`config.mk`:
```
export PLATFORM = asap7
export DESIGN_NAME = seq_add_ctrl
export DESIGN_NICKNAME = d
export VERILOG_FILES = /design/src/rtl/seq_add_ctrl.sv
export SDC_FILE = /design/constraint.sdc
export NUM_CORES = 1
export LEC_CHECK = 0
export BUFFER_PORTS_ARGS = -buffer_cell BUFx4_ASAP7_75t_R
export CORE_MARGIN = 1.5
export CORE_UTILIZATION = 25
export CORNER = TC
export CTS_CLUSTER_DIAMETER = 15
export CTS_CLUSTER_SIZE = 20
export DETAILED_ROUTE_END_ITERATION = 10
export PLACE_DENSITY_LB_ADDON = 0.12
export SKIP_LAST_GASP = 1
export SYNTH_ARGS = -nofsm -noshare
export SYNTH_HDL_FRONTEND = slang
export SYNTH_SLANG_ARGS = --single-unit
```
`constraint.sdc`:
```
# times in ps, capacitances in fF
create_clock -name clk -period 440 [get_ports clk]
set_input_delay 66 -clock clk [delete_from_list [all_inputs] [get_ports clk]]
set_output_delay 66 -clock clk [all_outputs]
set_load 5 [all_outputs]
```
`src/rtl/seq_add_ctrl.sv`:
```
// Control FSM and serial full-adder stage for an N-bit bit-serial adder.
// It sequences external operand/sum shift registers and captures {cout, result}.
module seq_add_ctrl #(
  parameter int N = 8
) (
  input  logic         clk,
  input  logic         rst,
  input  logic         start,
  input  logic         cin,
  input  logic         a0,
  input  logic         b0,
  input  logic [N-1:0] sum_q,
  output logic         ld,
  output logic         sbit,
  output logic         busy,
  output logic         done,
  output logic [N-1:0] result,
  output logic         cout
);

  localparam int CW = (N > 1) ? $clog2(N) : 1;
  localparam logic [CW-1:0] CNT_LAST = CW'(N - 1);

  typedef enum logic [1:0] {
    IDLE  = 2'd0,
    LOAD  = 2'd1,
    SHIFT = 2'd2,
    CAPT  = 2'd3
  } state_e;

  state_e         state_q;
  logic           carry_q;
  logic           carry_d;
  logic [CW-1:0]  cnt_q;
  logic           done_q;
  logic [N-1:0]   result_q;
  logic           cout_q;

  // Serial full adder: sum bit goes straight to the sum register's serial input.
  always_comb begin
    // NOTE: every always_comb output gets a default first so no path can infer a latch.
    ld      = 1'b0;
    sbit    = 1'b0;
    carry_d = carry_q;
    unique case (state_q)
      LOAD:  ld = 1'b1;
      SHIFT: begin
        sbit    = a0 ^ b0 ^ carry_q;
        carry_d = (a0 & b0) | (a0 & carry_q) | (b0 & carry_q);
      end
      default: ;
    endcase
  end

  always_ff @(posedge clk) begin
    if (rst) begin
      state_q  <= IDLE;
      carry_q  <= 1'b0;
      cnt_q    <= '0;
      done_q   <= 1'b0;
      result_q <= '0;
      cout_q   <= 1'b0;
    end else begin
      // NOTE: sequential state uses non-blocking assignments so every register samples pre-edge values.
      done_q <= 1'b0;
      unique case (state_q)
        IDLE: begin
          if (start) state_q <= LOAD;
        end
        LOAD: begin
          carry_q <= cin;
          cnt_q   <= '0;
          state_q <= SHIFT;
        end
        SHIFT: begin
          carry_q <= carry_d;
          cnt_q   <= cnt_q + CW'(1);
          if (cnt_q == CNT_LAST) state_q <= CAPT;
        end
        CAPT: begin
          // After N shifts the sum register holds the sum LSB-aligned.
          result_q <= sum_q;
          cout_q   <= carry_q;
          done_q   <= 1'b1;
          state_q  <= IDLE;
        end
        default: state_q <= IDLE;
      endcase
    end
  end

  assign busy   = (state_q != IDLE);
  assign done   = done_q;
  assign result = result_q;
  assign cout   = cout_q;

endmodule

```
# Word level (Yosys, flattened, before mapping)

Cells that the tools add are included.

Bits in registers: 16
Bits of input ports: 14
Output and inout bits: 13

Muxes and demuxes: 8
Add/subtract/negate cells: 1
Bitwise gates (word level): 7
Equal/unequal tests: 6
Reduce and logical (&&, ||, !) cells: 4

Operators with widths:

| operator            | count |
|---|---|
| $pmux 2 s4          | 1 |
| $pmux 3 s2          | 1 |
| $eq 2x2->1 const B  | 2 |
| $mux 2              | 2 |
| $ne 2x2->1 const B  | 2 |
| $reduce_bool 2->1   | 2 |
| $add 3x1->3 const B | 1 |
| $and 1x1->1         | 3 |
| $eq 3x3->1 const B  | 1 |
| $mux 1              | 3 |
| $eq 2x1->1 const B  | 1 |
| $logic_not 2->1     | 1 |
| $or 1x1->1          | 2 |
| $pmux 1 s2          | 1 |
| $reduce_and 2->1    | 1 |
| $xor 1x1->1         | 2 |

# Longest topological paths before layout

Gate-level depths: netlist of run 1.

Word-level depth: 4
Gate-level depth with buffers: 6
Gate-level depth less buffers: 6

# Worst setup path after synthesis of run 1

No wires, ideal clock.

Path kind: flip-flop to output port
From: reg carry_q
To: out sbit
Setup slack: 216.3 ps
Path buffers: 0
Cell stages (with the launch flop): 5
Arrival time: 157.7 ps
Cells stage by stage: DFFHQNx1 INVx1 FAx1 INVx1 AND3x1

Longest elaborated chain between the ends: 2

RTL lines:

| what                   | line | text |
|---|---|---|
| start, declared        | 32   | `logic carry_q;` |
| start signal, assigned | 71   | `carry_q <= cin;` |
| start signal, assigned | 76   | `carry_q <= carry_d;` |
| $xor 1x1->1            | 48   | `sbit = a0 ^ b0 ^ carry_q;` |
| $mux 1                 | 45   | `unique case (state_q)` |
| end, declared          | 14   | `output logic sbit,` |

No other way between the ends.

# Worst setup path in the final report of run 1

Same ends and word-level chain as after synthesis.

==> results of run 1 <==
report_power, final:
group / switching [mW] / internal, mW / leakage [nW] / total (mW)
Combinational: 0.00817 / 0.0101 / 10.4 / 0.0183
Clock: 0.0129 / 0.00711 / 0.205 / 0.0200
Sequential: 0.00260 / 0.0455 / 3.53 / 0.0481
Total: 0.0236 / 0.0627 / 14.1 / 0.0864
stage by stage:
| stage | hold WS (ps) | power [mW] | setup slack (ps) |
|---|---|---|---|
| 5_1_grt | 34.4 | 0.0895 | 134 |
| 2_1_floorplan | 63.2 | 0.0633 | 216 |
| 4_1_cts | 36.4 | 0.0873 | 145 |
| 3_5_place_dp | 74.0 | 0.0685 | 177 |
| 3_3_place_gp | 73.8 | 0.0685 | 179 |
| 6_report | 37.6 | 0.0864 | 147 |
worst register-to-register path, delay by kind of cell, from the launching register on:
family / cells / stage delay, ps
buffers and inverters: 1 / 30
and+or+nand+nor: 2 / 46
DFF: 1 / 93
AOI/OAI and AO/OA: 1 / 44
state kept, by name, summed over array words and instances (netlist names):
register  count
result        8
carry_q       1
done          1
state_q       2
cnt_q         3
cout          1
layout make-up:
type                    count  area [um2]
fillers                   223        28.4
multi-input cells          46        4.86
flip-flops and latches     16        4.67
repair buffers             26        2.65
well taps                  48        1.40
inverters                  19       0.860
clock buffers               3       0.219
cell usage in the layout (no fill, tap or decap):
| cell type | count |
|---|---|
| AND2x2 | 6 |
| AND3x1 | 4 |
| AND4x1 | 1 |
| AO21x1 | 1 |
| AO221x1 | 1 |
| AO32x1 | 2 |
| BUFx2 | 3 |
| BUFx4 | 26 |
| DFFHQNx1 | 16 |
| FAx1 | 1 |
| INVx1 | 17 |
| INVx2 | 2 |
| NAND2x1 | 10 |
| NOR2x1 | 3 |
| OA211x2 | 10 |
| OAI21x1 | 1 |
| OR2x6 | 1 |
| OR3x1 | 2 |
| OR4x2 | 1 |
| XNOR2x2 | 2 |
layer usage:
metal | wire, um | GRT usage (%) | share of wire, %
M2 | 100 | 6.62 | 49
M3 | 80 | 4.20 | 39
M4 | 15 | 0.964 | 7.3
M5 | 10 | 2.00 | 4.9
M6 | 0 | 0 | 0
M7 | 0 | 0 | 0
how the worst min path moves through the flow:
stage                                from                      end  slack, ps  cells past startpoint
floorplan                             rst          done$_SDFF_PP0_         63                      1
global placement    cnt_q[2]$_SDFFE_PP0P_    cnt_q[2]$_SDFFE_PP0P_         74                      2
detailed placement  cnt_q[2]$_SDFFE_PP0P_    cnt_q[2]$_SDFFE_PP0P_         74                      2
CTS                                   rst  state_q[1]$_SDFFE_PP0P_         36                      2
global route                          rst  state_q[1]$_SDFFE_PP0P_         34                      2
finish                                rst  state_q[1]$_SDFFE_PP0P_         38                      2
cells by family after synthesis:
logic type                 share of synthesized area [%]
DFF                                                 41.5
AOI/OAI and AO/OA                                   15.6
adders and majority gates                           1.82
buffers and inverters                               15.3
xor gates and xnor gates                            2.85
and+or+nand+nor                                     23.0
==> results.md, run 1 <==
- Outcome: completed
- Setup_tns: 0 ps
- CP max stage cell: DFFHQNx1
- Crit path DAT: 227 ps
- RSZ-0062 raised after global routing: false
- H-tree Lvls: 1
- CP endpoint: sbit
- Die Width: 9.71 um
- HP Class: primary input to flip-flop
- Crit Path Category: flip-flop to output pin
- Syn nets: 101
- WL final: 206 um
- Nets: 127
- Synthesized area: 11.2 um2
- Fmax: 3410 MHz
- Drt via density: 4.72
- Fin crit share: 66.6%
- Grt total ovfl: 0
- Area leader, netlist: DFFHQNx1
- Die height: 9.71 um
- Ant. Diodes: 0
- Max stage delay on crit path: 52 ps
- Most frequent CP cell: INVx1
- First-pass iteration count of the detailed router: 2
- Syn Inst Count: 86
- DRC viols: 0
- Worst-path fanout max: 3
- CTS clock-pin slew for the worst setup and hold paths: 27 ps
- Clock root cell: BUFx2
- Cell Area, Placed: 14.4 um2
- Clk_skew: 2.73 ps
- R2R depth: 4
- Top post-synthesis cells by count: INVx1, DFFHQNx1, NAND2x1, OA211x2, AND2x2
- TritonCTS clock tree: built
- Max-cap violations: 0
- Clock Latency Late Sink: 42 ps
- PwrDens: 5900 nW/um2
- Pin count of the biggest net entering global routing: 20
- Share of the synthesized area in the top cell type: 41.5%
- Placeable core area: 43.0 um2
- Routed len/inst: 1.30 um
- FP Rows: 24
- Synth area leaders: DFFHQNx1, OA211x2, NAND2x1
- Setup violators final: 0
- CTS sink count: 16
- Worst Max-Slew Pin Slew: 98.5 ps
- Full die area: 94.2 um2
- Routed Antenna Nets: 0
- CTS Buffer Depth: 2
- Layout area overhead: 30.4%
- Post-route cell area: 14.7 um2
- HPWL after detailed placement: 156 um
- # Post-CTS Setup Buffers: 0
- Startpoint class of the critical path: flip-flop
- Distinct cells, synth: 22
- GP Congestion: 0.491
- Fin util: 34.0%
- Crit. Startpoint: carry_q$_SDFFE_PP0P_
- Critical path's top delay family: buffers and inverters
- Max IR drop VDD: 0.000909 V
- Initial Utilization: 26.1%
- Final hold vios: 0
- Vias in the first global route: 715
- Synth warn: 1
- Crit path capture type: output pin
- Req. time, crit path: 374 ps
- Share of cells above drive strength 1: 46.4%
- Yosys reg bits: 16
- Reg2reg end: cnt_q[1]$_SDFFE_PP0P_
- Register area share after synthesis: 41.5%
- Static Leak: 14.1 nW
- Total number of vias: 745
- R2R Path Start: state_q[1]$_SDFFE_PP0P_
- Minimum clock period: 293 ps
- Rel. slew slack: 69.2%
- Post-CTS Hold Buffers: 0
- First-pass GRT wire length: 337 um
- Worst reg2reg setup slack: 225 ps
- Most frequent cell after synthesis: INVx1
- Most used DFF post-synth: DFFHQNx1
- Ys async rst share: 0%
- Worst path bufs/invs: 3
- Cts bufs inserted: 3
- Mean Syn Cell Area: 0.131 um2
- Worst path cell trace: INVx1, FAx1, INVx1, AND3x1, BUFx4
- # resized after CTS: 0
- GRT Total Usage: 2.78%
- Levels on crit path: 5
- I/O pin count: 27
- Slew Viols, Final: 0
- Iteration-0 DRC Markers: 38
- Placed cells: 155
- Finished Layout Cells: 158
- Port Buffers: 26
(Power assumes the default switching activity.)
==> inputs of run 2 (changes only) <==
==> constraint.sdc (replaced) <==
# times in ps, capacitances in fF
create_clock -name clk -period 290 [get_ports clk]
set_input_delay 43.5 -clock clk [delete_from_list [all_inputs] [get_ports clk]]
set_output_delay 43.5 -clock clk [all_outputs]
set_load 5 [all_outputs]
==> results.md, run 2 (same netlist as run 1, synthesis figures left out) <==
- Outcome: completed
- Clock Latency Late Sink: 42 ps (about the same)
- Die height: 9.71 um (unchanged)
- Initial Utilization: 26.1% (unchanged)
- HPWL after detailed placement: 162 um (+4.0%)
- Crit path DAT: 227 ps (about the same)
- Clk_skew: 2.97 ps (+0.234 ps)
- Place WS: 68.8 ps (-108 ps)
- TritonCTS clock tree: built
- Ant. Diodes: 0 (unchanged)
- Multi-input logic area: 4.86 um2 (unchanged)
- Cell Area, Placed: 14.4 um2 (unchanged)
- R2R Path Start: state_q[1]$_SDFFE_PP0P_
- CTS clock-pin slew for the worst setup and hold paths: 26 ps (about the same)
- Nets: 127 (unchanged)
- Fmax: 3700 MHz
- Grt total ovfl: 0 (unchanged)
- Final hold vios: 0 (unchanged)
- GRT Total Usage: 2.76% (-0.015 points)
- Die Width: 9.71 um (unchanged)
- Post-route setup slack: 19.6 ps (-128 ps)
- Wire length on M4: 13 um (-13%)
- Layout area overhead: 30.4% (unchanged)
- Req. time, crit path: 247 ps (-128 ps)
- I/O pin count: 27 (unchanged)
- CP endpoint: sbit
- Worst path cell trace: INVx1, FAx1, INVx1, AND3x1, BUFx4
- H-tree Lvls: 1 (unchanged)
- DRT M2 WL: 109 um (+9.0%)
- Startpoint class of the critical path: flip-flop
- Full die area: 94.2 um2 (unchanged)
- Fin crit share: 93.3%
- DRC viols: 0 (unchanged)
- Most frequent CP cell: INVx1
- WL final: 209 um (+1.5%)
- Max FFs per register: 8 (unchanged)
- Worst-path fanout max: 3 (unchanged)
- Leading cell type in the layout, fill and taps excluded: BUFx4
- Placed cells: 155 (unchanged)
- Setup_tns: 0 ps (unchanged)
- Slew Viols, Final: 0 (unchanged)
- Final hold slack: 15.8 ps (-21.9 ps)
- Pin count of the biggest net entering global routing: 20 (unchanged)
- Drt via density: 4.83 (+2.4%)
- Overall Power: 130 uW (+51%)
- FP Rows: 24 (unchanged)
- Port Buffers: 26 (unchanged)
- Max IR drop VDD: 0.00133 V (+47%)
- Worst reg2reg setup slack: 77 ps (-149 ps)
- Vias in the first global route: 692 (-3.2%)
- Placeable core area: 43.0 um2 (unchanged)
- Rel. slew slack: 69.6% (+0.41 points)
- Static Leak: 14.1 nW (unchanged)
- Post-route cell area: 14.7 um2 (unchanged)
- # Post-CTS Setup Buffers: 0 (unchanged)
- Register Area: 4.67 um2 (unchanged)
- DR WL M3: 75 um (-6.3%)
- Routed Antenna Nets: 0 (unchanged)
- CTS sink count: 16 (unchanged)
- Finished Layout Cells: 158 (unchanged)
- Worst Max-Slew Pin Slew: 97.2 ps (-1.31 ps)
- CP max stage cell: DFFHQNx1
- Crit Path Category: flip-flop to output pin
- First-pass GRT wire length: 335 um (-0.59%)
- # resized after CTS: 0 (unchanged)
- Max-cap violations: 0 (unchanged)
- RSZ-0062 raised after global routing: false
- Minimum clock period: 270 ps
- Fin util: 34.0% (unchanged)
- CTS Buffer Depth: 2 (unchanged)
- Reg2reg end: cnt_q[1]$_SDFFE_PP0P_
- Routed len/inst: 1.32 um (+1.5%)
- Clock root cell: BUFx2
- Post-CTS Hold Buffers: 0 (unchanged)
- First-pass iteration count of the detailed router: 2 (unchanged)
- Crit. Startpoint: carry_q$_SDFFE_PP0P_
- Total number of vias: 763 (+2.4%)
- Share of cells above drive strength 1: 46.4% (unchanged)
- Filler cell count: 202 (-9.4%)
- Most frequent cells in the layout: BUFx4, INVx1, DFFHQNx1
- R2R depth: 4 (unchanged)
- Crit path capture type: output pin
- PwrDens: 8890 nW/um2 (+51%)
- Setup violators final: 0 (unchanged)
- Cts bufs inserted: 3 (unchanged)
- GP Congestion: 0.481 (-2.0%)
- Iteration-0 DRC Markers: 7 (-82%)
- Max stage delay on crit path: 52 ps (about the same)
- HP Class: primary input to flip-flop
==> run 2: cell counts in the layout (fill, tap and decap cells not counted) <==
Identical to the previous run, type by type.
==> run 2: final cells by class <==
class                           count  share of cell area, %
Multi-Input combinational cell     46                   33.1
Inverter                           19                   5.87
Timing Repair Buffer               26                   18.1
Sequential cell                    16                   31.8
Clock buffer                        3                   1.49
Tap cell                           48                   9.55
==> run 2: worst min-delay path by stage <==
stage / start / endpoint / slack, ps / cells after the start
after floorplan: rst / done$_SDFF_PP0_ / 41 / 1
after global placement: rst / state_q[1]$_SDFFE_PP0P_ / 66 / 2
after detailed placement: rst / state_q[1]$_SDFFE_PP0P_ / 66 / 2
after CTS: rst / state_q[1]$_SDFFE_PP0P_ / 14 / 2
after global routing: rst / state_q[1]$_SDFFE_PP0P_ / 13 / 2
final: rst / state_q[1]$_SDFFE_PP0P_ / 16 / 2
==> run 2: report_power, final <==
part,switching [mW],internal [mW]
clock,0.0187,0.0108
combinational,0.0125,0.0153
sequential,0.00393,0.0691
total,0.0351,0.0952
==> run 2: layer usage <==
metal	vias to the layer above	global-route usage [%]	share of wire, %
M3	45	3.97	36
M2	388	6.87	52
M5	0	2.08	5.3
M4	9	0.796	6.2
M1	321	-	-
M6	0	0	0
M7	-	0	0
==> run 2: worst max-delay path: cells and delay by family (launching register included) <==
| family | cells | cell delay, ps |
|---|---|---|
| fa+ha+maj | 1 | 44 |
| simple gates | 1 | 25 |
| flops | 1 | 52 |
| buf+inv | 3 | 63 |
